File: config.mk
export PLATFORM = asap7
export DESIGN_NAME = wta_disparity_select_v_flat
export DESIGN_NICKNAME = d
export VERILOG_FILES = /design/src/rtl/wta_disparity_select_v_if.sv /design/src/rtl/wta_disparity_select_v.sv /design/src/flat_wrapper.sv
export SDC_FILE = /design/constraint.sdc
export NUM_CORES = 1
export LEC_CHECK = 0
export ABC_CLOCK_PERIOD_IN_PS = 430
export BUFFER_PORTS_ARGS = -buffer_cell BUFx2_ASAP7_75t_R
export CORE_MARGIN = 1.2
export CORE_UTILIZATION = 53
export CORNER = TC
export DETAILED_ROUTE_END_ITERATION = 10
export PLACE_DENSITY = 0.78
export SLEW_MARGIN = 20
export SYNTH_ARGS = -nofsm -noshare
export SYNTH_HDL_FRONTEND = slang
export SYNTH_SLANG_ARGS = --single-unit
File: constraint.sdc
# times in ps, capacitances in fF
create_clock -name clk -period 430 [get_ports clk]
set_input_delay 43 -clock clk [delete_from_list [all_inputs] [get_ports clk]]
set_output_delay 43 -clock clk [all_outputs]
set_load 1 [all_outputs]
File: src/rtl/wta_disparity_select_v_if.sv
`default_nettype none
// ============================================================================
// Module      : wta_disparity_select_v_if
// Description : Cost-in / disparity-out handshake bundle for the WTA selector.
// Revision    : 1.0 - initial release
// ============================================================================
interface wta_disparity_select_v_if #(
    parameter int DISP_W = 6,
    parameter int COST_W = 16
);
    logic              cost_valid;
    logic              cost_ready;
    logic [COST_W-1:0] matching_cost;
    logic              cost_last;
    logic              disp_valid;
    logic              disp_ready;
    logic [DISP_W-1:0] disparity;
    logic [COST_W-1:0] min_cost;

    modport master (
        output cost_valid, matching_cost, cost_last, disp_ready,
        input  cost_ready, disp_valid, disparity, min_cost
    );

    modport slave (
        input  cost_valid, matching_cost, cost_last, disp_ready,
        output cost_ready, disp_valid, disparity, min_cost
    );
endinterface
`default_nettype wire

File: src/rtl/wta_disparity_select_v.sv
`default_nettype none
// ============================================================================
// Module      : wta_disparity_select_v
// Description : Winner-take-all disparity search over MAX_DISP costs per pixel.
// Revision    : 1.0 - initial release
// ============================================================================
module wta_disparity_select_v #(
    parameter int MAX_DISP = 64,
    parameter int DISP_W   = 6,
    parameter int COST_W   = 16
) (
    input  wire logic               clk,
    input  wire logic               rst,
    wta_disparity_select_v_if.slave bus,
    output logic                    seq_error
);

    localparam logic [0:0]        c_ST_ACCUM = 1'b0;
    localparam logic [0:0]        c_ST_HOLD  = 1'b1;
    localparam logic [DISP_W-1:0] c_LAST_D   = DISP_W'(MAX_DISP - 1);

    logic [0:0]        r_state;
    logic [DISP_W-1:0] r_d;
    logic [COST_W-1:0] r_best_cost;
    logic [DISP_W-1:0] r_best_d;
    logic              r_disp_valid;
    logic [DISP_W-1:0] r_disparity;
    logic [COST_W-1:0] r_min_cost;
    logic              r_seq_error;

    logic              w_cost_ready;
    logic              w_accept;
    logic              w_is_last;
    logic              w_take;
    logic [COST_W-1:0] w_new_cost;
    logic [DISP_W-1:0] w_new_d;

    // Ready is forced low during reset so no beat can slip in while rst is held.
    assign w_cost_ready = (r_state == c_ST_ACCUM) && !rst;
    assign w_accept     = bus.cost_valid && w_cost_ready;
    assign w_is_last    = (r_d == c_LAST_D);
    // Strict less-than keeps the lower disparity on ties.
    assign w_take       = (r_d == '0) || (bus.matching_cost < r_best_cost);
    assign w_new_cost   = w_take ? bus.matching_cost : r_best_cost;
    assign w_new_d      = w_take ? r_d : r_best_d;

    always_ff @(posedge clk or posedge rst) begin
        if (rst) begin
            r_state      <= c_ST_ACCUM;
            r_d          <= '0;
            r_best_cost  <= '0;
            r_best_d     <= '0;
            r_disp_valid <= 1'b0;
            r_disparity  <= '0;
            r_min_cost   <= '0;
            r_seq_error  <= 1'b0;
        end else begin
            case (r_state)
                c_ST_ACCUM: begin
                    if (w_accept) begin
                        r_best_cost <= w_new_cost;
                        r_best_d    <= w_new_d;
                        // Framing errors are only flagged; the internal count stays authoritative.
                        if (bus.cost_last != w_is_last) begin
                            r_seq_error <= 1'b1;
                        end
                        if (w_is_last) begin
                            r_d          <= '0;
                            r_disparity  <= w_new_d;
                            r_min_cost   <= w_new_cost;
                            r_disp_valid <= 1'b1;
                            r_state      <= c_ST_HOLD;
                        end else begin
                            r_d <= r_d + 1'b1;
                        end
                    end
                end
                c_ST_HOLD: begin
                    if (bus.disp_ready) begin
                        r_disp_valid <= 1'b0;
                        r_state      <= c_ST_ACCUM;
                    end
                end
                default: begin
                    r_state <= c_ST_ACCUM;
                end
            endcase
        end
    end

    assign bus.cost_ready = w_cost_ready;
    assign bus.disp_valid = r_disp_valid;
    assign bus.disparity  = r_disparity;
    assign bus.min_cost   = r_min_cost;
    assign seq_error      = r_seq_error;

endmodule
`default_nettype wire

File: src/flat_wrapper.sv
// flat-port wrapper written by rule: the top's interface ports become plain ports
module wta_disparity_select_v_flat 
#(
    parameter int MAX_DISP = 64,
    parameter int DISP_W   = 6,
    parameter int COST_W   = 16
)
  (clk, rst, seq_error, bus_cost_valid, bus_matching_cost, bus_cost_last, bus_disp_ready, bus_cost_ready, bus_disp_valid, bus_disparity, bus_min_cost);
  wta_disparity_select_v_if #(.DISP_W(DISP_W), .COST_W(COST_W)) bus_i ();
  input  wire logic clk;
  input  wire logic rst;
  output logic seq_error;
  input wire logic [$bits(bus_i.cost_valid)-1:0] bus_cost_valid;
  input wire logic [$bits(bus_i.matching_cost)-1:0] bus_matching_cost;
  input wire logic [$bits(bus_i.cost_last)-1:0] bus_cost_last;
  input wire logic [$bits(bus_i.disp_ready)-1:0] bus_disp_ready;
  output wire logic [$bits(bus_i.cost_ready)-1:0] bus_cost_ready;
  output wire logic [$bits(bus_i.disp_valid)-1:0] bus_disp_valid;
  output wire logic [$bits(bus_i.disparity)-1:0] bus_disparity;
  output wire logic [$bits(bus_i.min_cost)-1:0] bus_min_cost;
  assign bus_i.cost_valid = bus_cost_valid;
  assign bus_i.matching_cost = bus_matching_cost;
  assign bus_i.cost_last = bus_cost_last;
  assign bus_i.disp_ready = bus_disp_ready;
  assign bus_cost_ready = bus_i.cost_ready;
  assign bus_disp_valid = bus_i.disp_valid;
  assign bus_disparity = bus_i.disparity;
  assign bus_min_cost = bus_i.min_cost;
  wta_disparity_select_v #(.MAX_DISP(MAX_DISP), .DISP_W(DISP_W), .COST_W(COST_W)) u_core (.clk(clk), .rst(rst), .bus(bus_i), .seq_error(seq_error));
endmodule
==> results.yml, run 1 <==
floorplanning:
  die_w_um: 11.67
  io_pins: 46
  coreArea_um2: 81.79
  start_util_pct: 55.65
  die-area_um2: 136.1
  die_h_um: 11.67
  rows: 33
placed_design:
  gp_congestion: 0.5421
  dpl.hpwl_um: 607.1
  portBuffers: 45
  placed_cell_area_um2: 51.93
synthesis:
  syn_area_per_cell_um2: 0.1581
  netlist_area_um2: 45.52
  ys_warn_count: 1
  synthCells: 288
  synth_seq_cells: 53
  synth_cell_type_count: 36
  yosysSeqAreaShare_pct: 44.14
clock_tree:
  cts_setup_buffers: 0
  cts_tree: "done"
  htreeDepth: 2
  cts_hold_buf: 2
  numCtsBuffers: 5
  path_clk_slew_ps: 56
  clk_latency_ps: 63
  cts-resized-gates: 0
  clk_path_buf_depth: 2
  cts_sinks: 53
  cts-root-buf: "BUFx2"
critical_path:
  cp.buffers_inverters: 1
  crit_chain: "AND2x4 > NAND2x1 > OR3x1 > BUFx6f > AO31x2 > OA22x2"
  crit_type: "flip-flop to flip-flop"
  cp-end-kind: "flip-flop"
  cp.required_ps: 478
  cp_slowest_cell: "DFFASRHQNx1"
  cp.arrival_ps: 390
  critical_path.top_delay_family: "simple AND/OR/NAND/NOR gates"
  cp_max_fo: 14
  slowest_delay_ps: 91
  start_kind: "flip-flop"
power:
  p_per_area_nw_per_um2: 12760
  leakage_nw: 35.61
  peakVddDrop_uv: 3429
cells_and_area:
  multi_input_area_um2: 21.58
  n_fill_cell: 437
  fin_nets: 403
  final_area_um2: 52.95
  drive_gt1_share_pct: 41.25
  regArea_um2: 20.09
  syn2layout_area_growth_pct: 16.34
  n_antenna_cell: 0
sta:
  setup_viol: 0
  period_share_pct: 79.64
  slew_headroom_pct: 45.02
  max_freq_mhz: 2920
  report.final.slew_viol_count: 0
  rsz0062_at_grt: "no"
  tns_ps: 0
  worst_pin_slew_ps: 175.9
  hold_viol: 0
  post-route-min-period_ps: 342.4
  fin_worst_skew_ps: 7.489
detailed_routing:
  drtAntennaViolNets: 0
  drt-total-wl_um: 868
  viasPerCell: 7.116
  num_vias: 3195
  first_pass_iters: 4
  drc: 0
  wire_per_inst_um: 1.933
  drt_iter0_markers: 79
global_routing:
  overflow: 0
  grt_max_degree: 55
  grtUsageTotal_pct: 7.902
  grt_pass1_vias: 2942
  grt_pass1_wl_um: 1399
run_status:
  status: "completed"
flow_run:
  maxCapViolCount: 0
worst_hold_path:
  hold_path.class: "primary input to flip-flop"
-- sequential cells by signal, indices dropped and copies added (netlist names) --
name and cells:
u_core.bus.disp_valid 1, u_core.bus.disparity 6, u_core.bus.min_cost 16, u_core.r_best_cost 16, u_core.r_best_d 6, u_core.r_d 6
u_core.r_state 1, u_core.seq_error 1
-- layout make-up --
cell class	instances	area share [%]
multi-input cells	170	40.75
flip-flops and latches	53	37.94
repair buffers	56	8.067
tie cells	53	4.378
well taps	66	3.634
inverters	43	3.579
clock inverters	3	0.9637
clock buffers	5	0.6883
-- cell usage in the layout, fill, tap and decap left out, types with 2 or more instances in the layout --
cell and n:
XNOR2x2 3, AOI21x1 14, AO31x2 16, BUFx3 8, AOI22x1 2, AND4x1 26, MAJx2 2, XOR2x1 2
INVx1 42, OR2x2 4, AO21x2 4, OA22x2 16, BUFx2 52, OAI21x1 3, DFFASRHQNx1 53, AO22x1 2
OA211x2 11, XOR2x2 10, AO21x1 16, OA21x2 20, OR3x1 3, AND2x2 4, TIEHIx1 53, NAND2x1 2
-- kinds of logic after synthesis --
kind of cell	after synthesis	synth area share (%)
other	1	0.09609
flip-flops	53	44.14
adder cells (fa/ha/maj)	2	0.5766
XOR/XNOR	15	5.349
AO/OA/AOI/OAI	106	31.01
buffers and inverters	64	8.360
AND/OR/NAND/NOR	47	10.47
-- through the flow --
step | power, mW | utilization [%] | setup slack, ps | hold WS (ps) | instances
2_1_floorplan | 0.5489 | - | 86.35 | 39.41 | 340
3_3_place_gp | 0.6060 | 63.49 | 73.95 | 56.52 | 439
3_5_place_dp | 0.6120 | 63.49 | 68.92 | 57.91 | 439
4_1_cts | 0.6765 | 64.74 | 89.10 | 9.099 | 449
5_1_grt | 0.7014 | 64.74 | 78.36 | 5.400 | 449
6_report | 0.6758 | 64.74 | 87.56 | 9.688 | 449
-- power by group --
group          internal [mW]  switching, mW
combinational          0.165          0.144
clock                 0.0167         0.0525
sequential             0.241         0.0563
-- Yosys cell counts (all sizes together) --
cell / n / share of area (%)
AND2: 5 / 1.1
AND3: 1 / 0.19
AND4: 26 / 5.8
AND5: 1 / 0.26
AO21: 20 / 4.0
AO211: 1 / 0.51
AO22: 2 / 0.58
AO221: 1 / 0.32
AO31: 16 / 8.2
AOI21: 14 / 3.6
AOI22: 2 / 0.64
BUF: 21 / 4.2
DFFASRHQN: 53 / 44
INV: 43 / 4.1
MAJ: 2 / 0.58
NAND2: 2 / 0.38
NAND3: 1 / 0.35
NOR2: 1 / 0.19
NOR3: 1 / 0.35
OA21: 20 / 4.5
OA211: 11 / 2.8
OA22: 16 / 5.1
OAI21: 3 / 0.77
OR2: 4 / 0.77
OR3: 4 / 0.80
OR5: 1 / 0.26
TIEHI: 1 / 0.096
XNOR2: 3 / 1.1
XOR2: 12 / 4.3
-- worst paths after layout --
kind	slack [ps]	startpoint	endpoint	depth (start not counted)
worst min register to register	55	u_core.bus.disparity[1]	u_core.bus.disparity[1]	1
worst max register to register	88	u_core.r_state	u_core.bus.min_cost[12]	6
min in group asynchronous	20	rst	u_core.bus.disparity[0]	3
worst min-delay path	10	bus_matching_cost[6]	u_core.r_best_cost[6]	3
worst max-delay path	88	u_core.r_state	u_core.bus.min_cost[12]	6
max in group asynchronous	362	rst	u_core.bus.min_cost[13]	3
-- metal layers --
metal	track usage (%)	routed length (µm)	up-vias
M7	0	0	-
M2	18.24	311	1790
M3	15.96	433	227
M4	2.501	97	26
M6	0	0	0
M1	-	-	1152
M5	1.851	25	0
-- worst reg2reg max path: stages, from the launching register on --
cell	delay (ps)
DFFASRHQNx1	91
AND2x4	35
NAND2x1	30
OR3x1	72
BUFx6f	46
AO31x2	33
OA22x2	22
No activity file was read; power rests on OpenSTA's default activity.
==> run 2, diff against run 1 <==
Settings changed: ABC_CLOCK_PERIOD_IN_PS 430 to 350, CORE_UTILIZATION 53 to 58, PLACE_DENSITY 0.78 to 0.81.
Clock period 430 ps to 350 ps, I/O delays scaled along.
==> run 2 against run 1 <==
Effect of this change:
- register-to-register slack worse by 70 ps
- sequential share of layout area down 0.094 points
- combinational power up 24%
- final area up 0.25%
- hold slack worse by 4.1 ps
- final cell count up 0.22%
- first-iteration DRC count up 16%
- clock skew down 0.40 ps
- critical path type unchanged
- highest routed layer unchanged
==> results.yml, run 2 (synthesized netlist as in run 1, its figures left out) <==
run_status:
  status: "completed"
critical_path:
  crit_chain: "XOR2x1 > AND5x1 > AND4x1 > OA21x2 > OR3x2 > AO21x1"
  start_kind: "flip-flop"
  critical_path.top_delay_family: "simple AND/OR/NAND/NOR gates"
  cp_max_fo: 22
  cp.required_ps: 392
  cp.arrival_ps: 375
  crit_type: "flip-flop to flip-flop"
  cp.buffers_inverters: 0
  cp_slowest_cell: "DFFASRHQNx1"
  cp-end-kind: "flip-flop"
  slowest_delay_ps: 80
placed_design:
  placed_cell_area_um2: 52.11
  portBuffers: 45
  place_ws_ps: 29.82
  dpl.hpwl_um: 605.3
  dp_cells: 439
  gp_congestion: 0.5436
detailed_routing:
  wire_per_inst_um: 1.898
  drt_iter0_markers: 92
  drtAntennaViolNets: 0
  drc: 0
  drt-total-wl_um: 854
  first_pass_iters: 3
  num_vias: 3139
  viasPerCell: 6.976
cells_and_area:
  layoutNonFillerInstCount: 450
  fin_nets: 406
  n_fill_cell: 393
  drive_gt1_share_pct: 41.71
  syn2layout_area_growth_pct: 16.62
  n_antenna_cell: 0
  final_cell_mix: "BUFx2, DFFASRHQNx1, TIEHIx1"
  utilization_pct: 69.80
  final_area_um2: 53.09
clock_tree:
  clk_latency_ps: 60
  htreeDepth: 2
  cts-root-buf: "BUFx2"
  cts_tree: "done"
  cts-resized-gates: 0
  cts_sinks: 53
  numCtsBuffers: 5
  path_clk_slew_ps: 51
  clk_path_buf_depth: 2
sta:
  rsz0062_at_grt: "no"
  report.final.slew_viol_count: 0
  post-route-min-period_ps: 332.9
  period_share_pct: 95.11
  tns_ps: 0
  worst_pin_slew_ps: 129.2
  max_freq_mhz: 3004
  hold_ws_ps: 5.547
  fin_worst_skew_ps: 7.086
  hold_viol: 0
  slew_headroom_pct: 59.62
  fin_ws_ps: 17.12
  setup_viol: 0
global_routing:
  use_m3_pct: 17.50
  grt-busiest-layer: "M2"
  grt_max_degree: 36
  overflow: 0
  grtUsageTotal_pct: 8.599
  grt_pass1_vias: 2992
  use_m4_pct: 2.441
  use_m2_pct: 20.14
  grt_pass1_wl_um: 1418
worst_hold_path:
  hold_path.class: "primary input to flip-flop"
power:
  p_per_area_nw_per_um2: 15740
  peakVddDrop_uv: 4330
  power_mw: 0.8354
  leakage_nw: 36.27
floorplanning:
  io_pins: 46
  start_util_pct: 59.85
  die_h_um: 11.26
  die-area_um2: 126.7
  rows: 32
  coreArea_um2: 76.05
  die_w_um: 11.26
flow_run:
  maxCapViolCount: 0
run 2: changes by cell type in the layout (fill, tap and decap cells not counted), sizes merged:
cell     delta
BUF         +4
CKINVDC     -1
run 2: worst paths after layout:
| path | start | to | slack [ps] | cells past startpoint |
|---|---|---|---|---|
| worst max-delay path | u_core.r_best_cost[15] | u_core.r_best_cost[11] | 17 | 6 |
| worst min-delay path | bus_matching_cost[4] | u_core.r_best_cost[4] | 6 | 3 |
| worst max register to register | u_core.r_best_cost[15] | u_core.r_best_cost[11] | 17 | 6 |
| worst min register to register | u_core.bus.disparity[1] | u_core.bus.disparity[1] | 55 | 1 |
| max in group asynchronous | rst | u_core.r_best_cost[7] | 282 | 4 |
| min in group asynchronous | rst | u_core.bus.disp_valid | 14 | 4 |
run 2: worst register-to-register path, stage delays in order, from the launching register on:
cell	delay (ps)
DFFASRHQNx1	80
XOR2x1	30
AND5x1	46
AND4x1	40
OA21x2	27
OR3x2	52
AO21x1	38
run 2: repair_timing:
| item | in CTS | in global routing |
|---|---|---|
| hold buffers | 3 | 0 |
| hold endpoints to repair | 6 | 0 |
| setup buffers | 0 | 0 |
run 2: final cells by class:
type	instances	area (µm²)	share of cell area (%)
Inverter	43	1.895	3.570
Tap cell	64	1.866	3.516
Timing Repair Buffer	59	4.578	8.624
Clock inverter	2	0.2187	0.4120
Tie cell	53	2.318	4.367
Sequential cell	53	20.09	37.85
Multi-Input combinational cell	170	21.58	40.65
Clock buffer	6	0.5395	1.016
run 2: per-layer routing:
metal / vias up / routed length (µm)
M6: 0 / 0
M1: 1160 / -
M5: 0 / 24
M4: 32 / 100
M2: 1730 / 304
M3: 217 / 425
M7: - / 0
run 2: power breakdown:
group          switching (mW)  internal [mW]
clock network          0.0613         0.0284
logic                   0.178          0.204
registers              0.0676          0.296
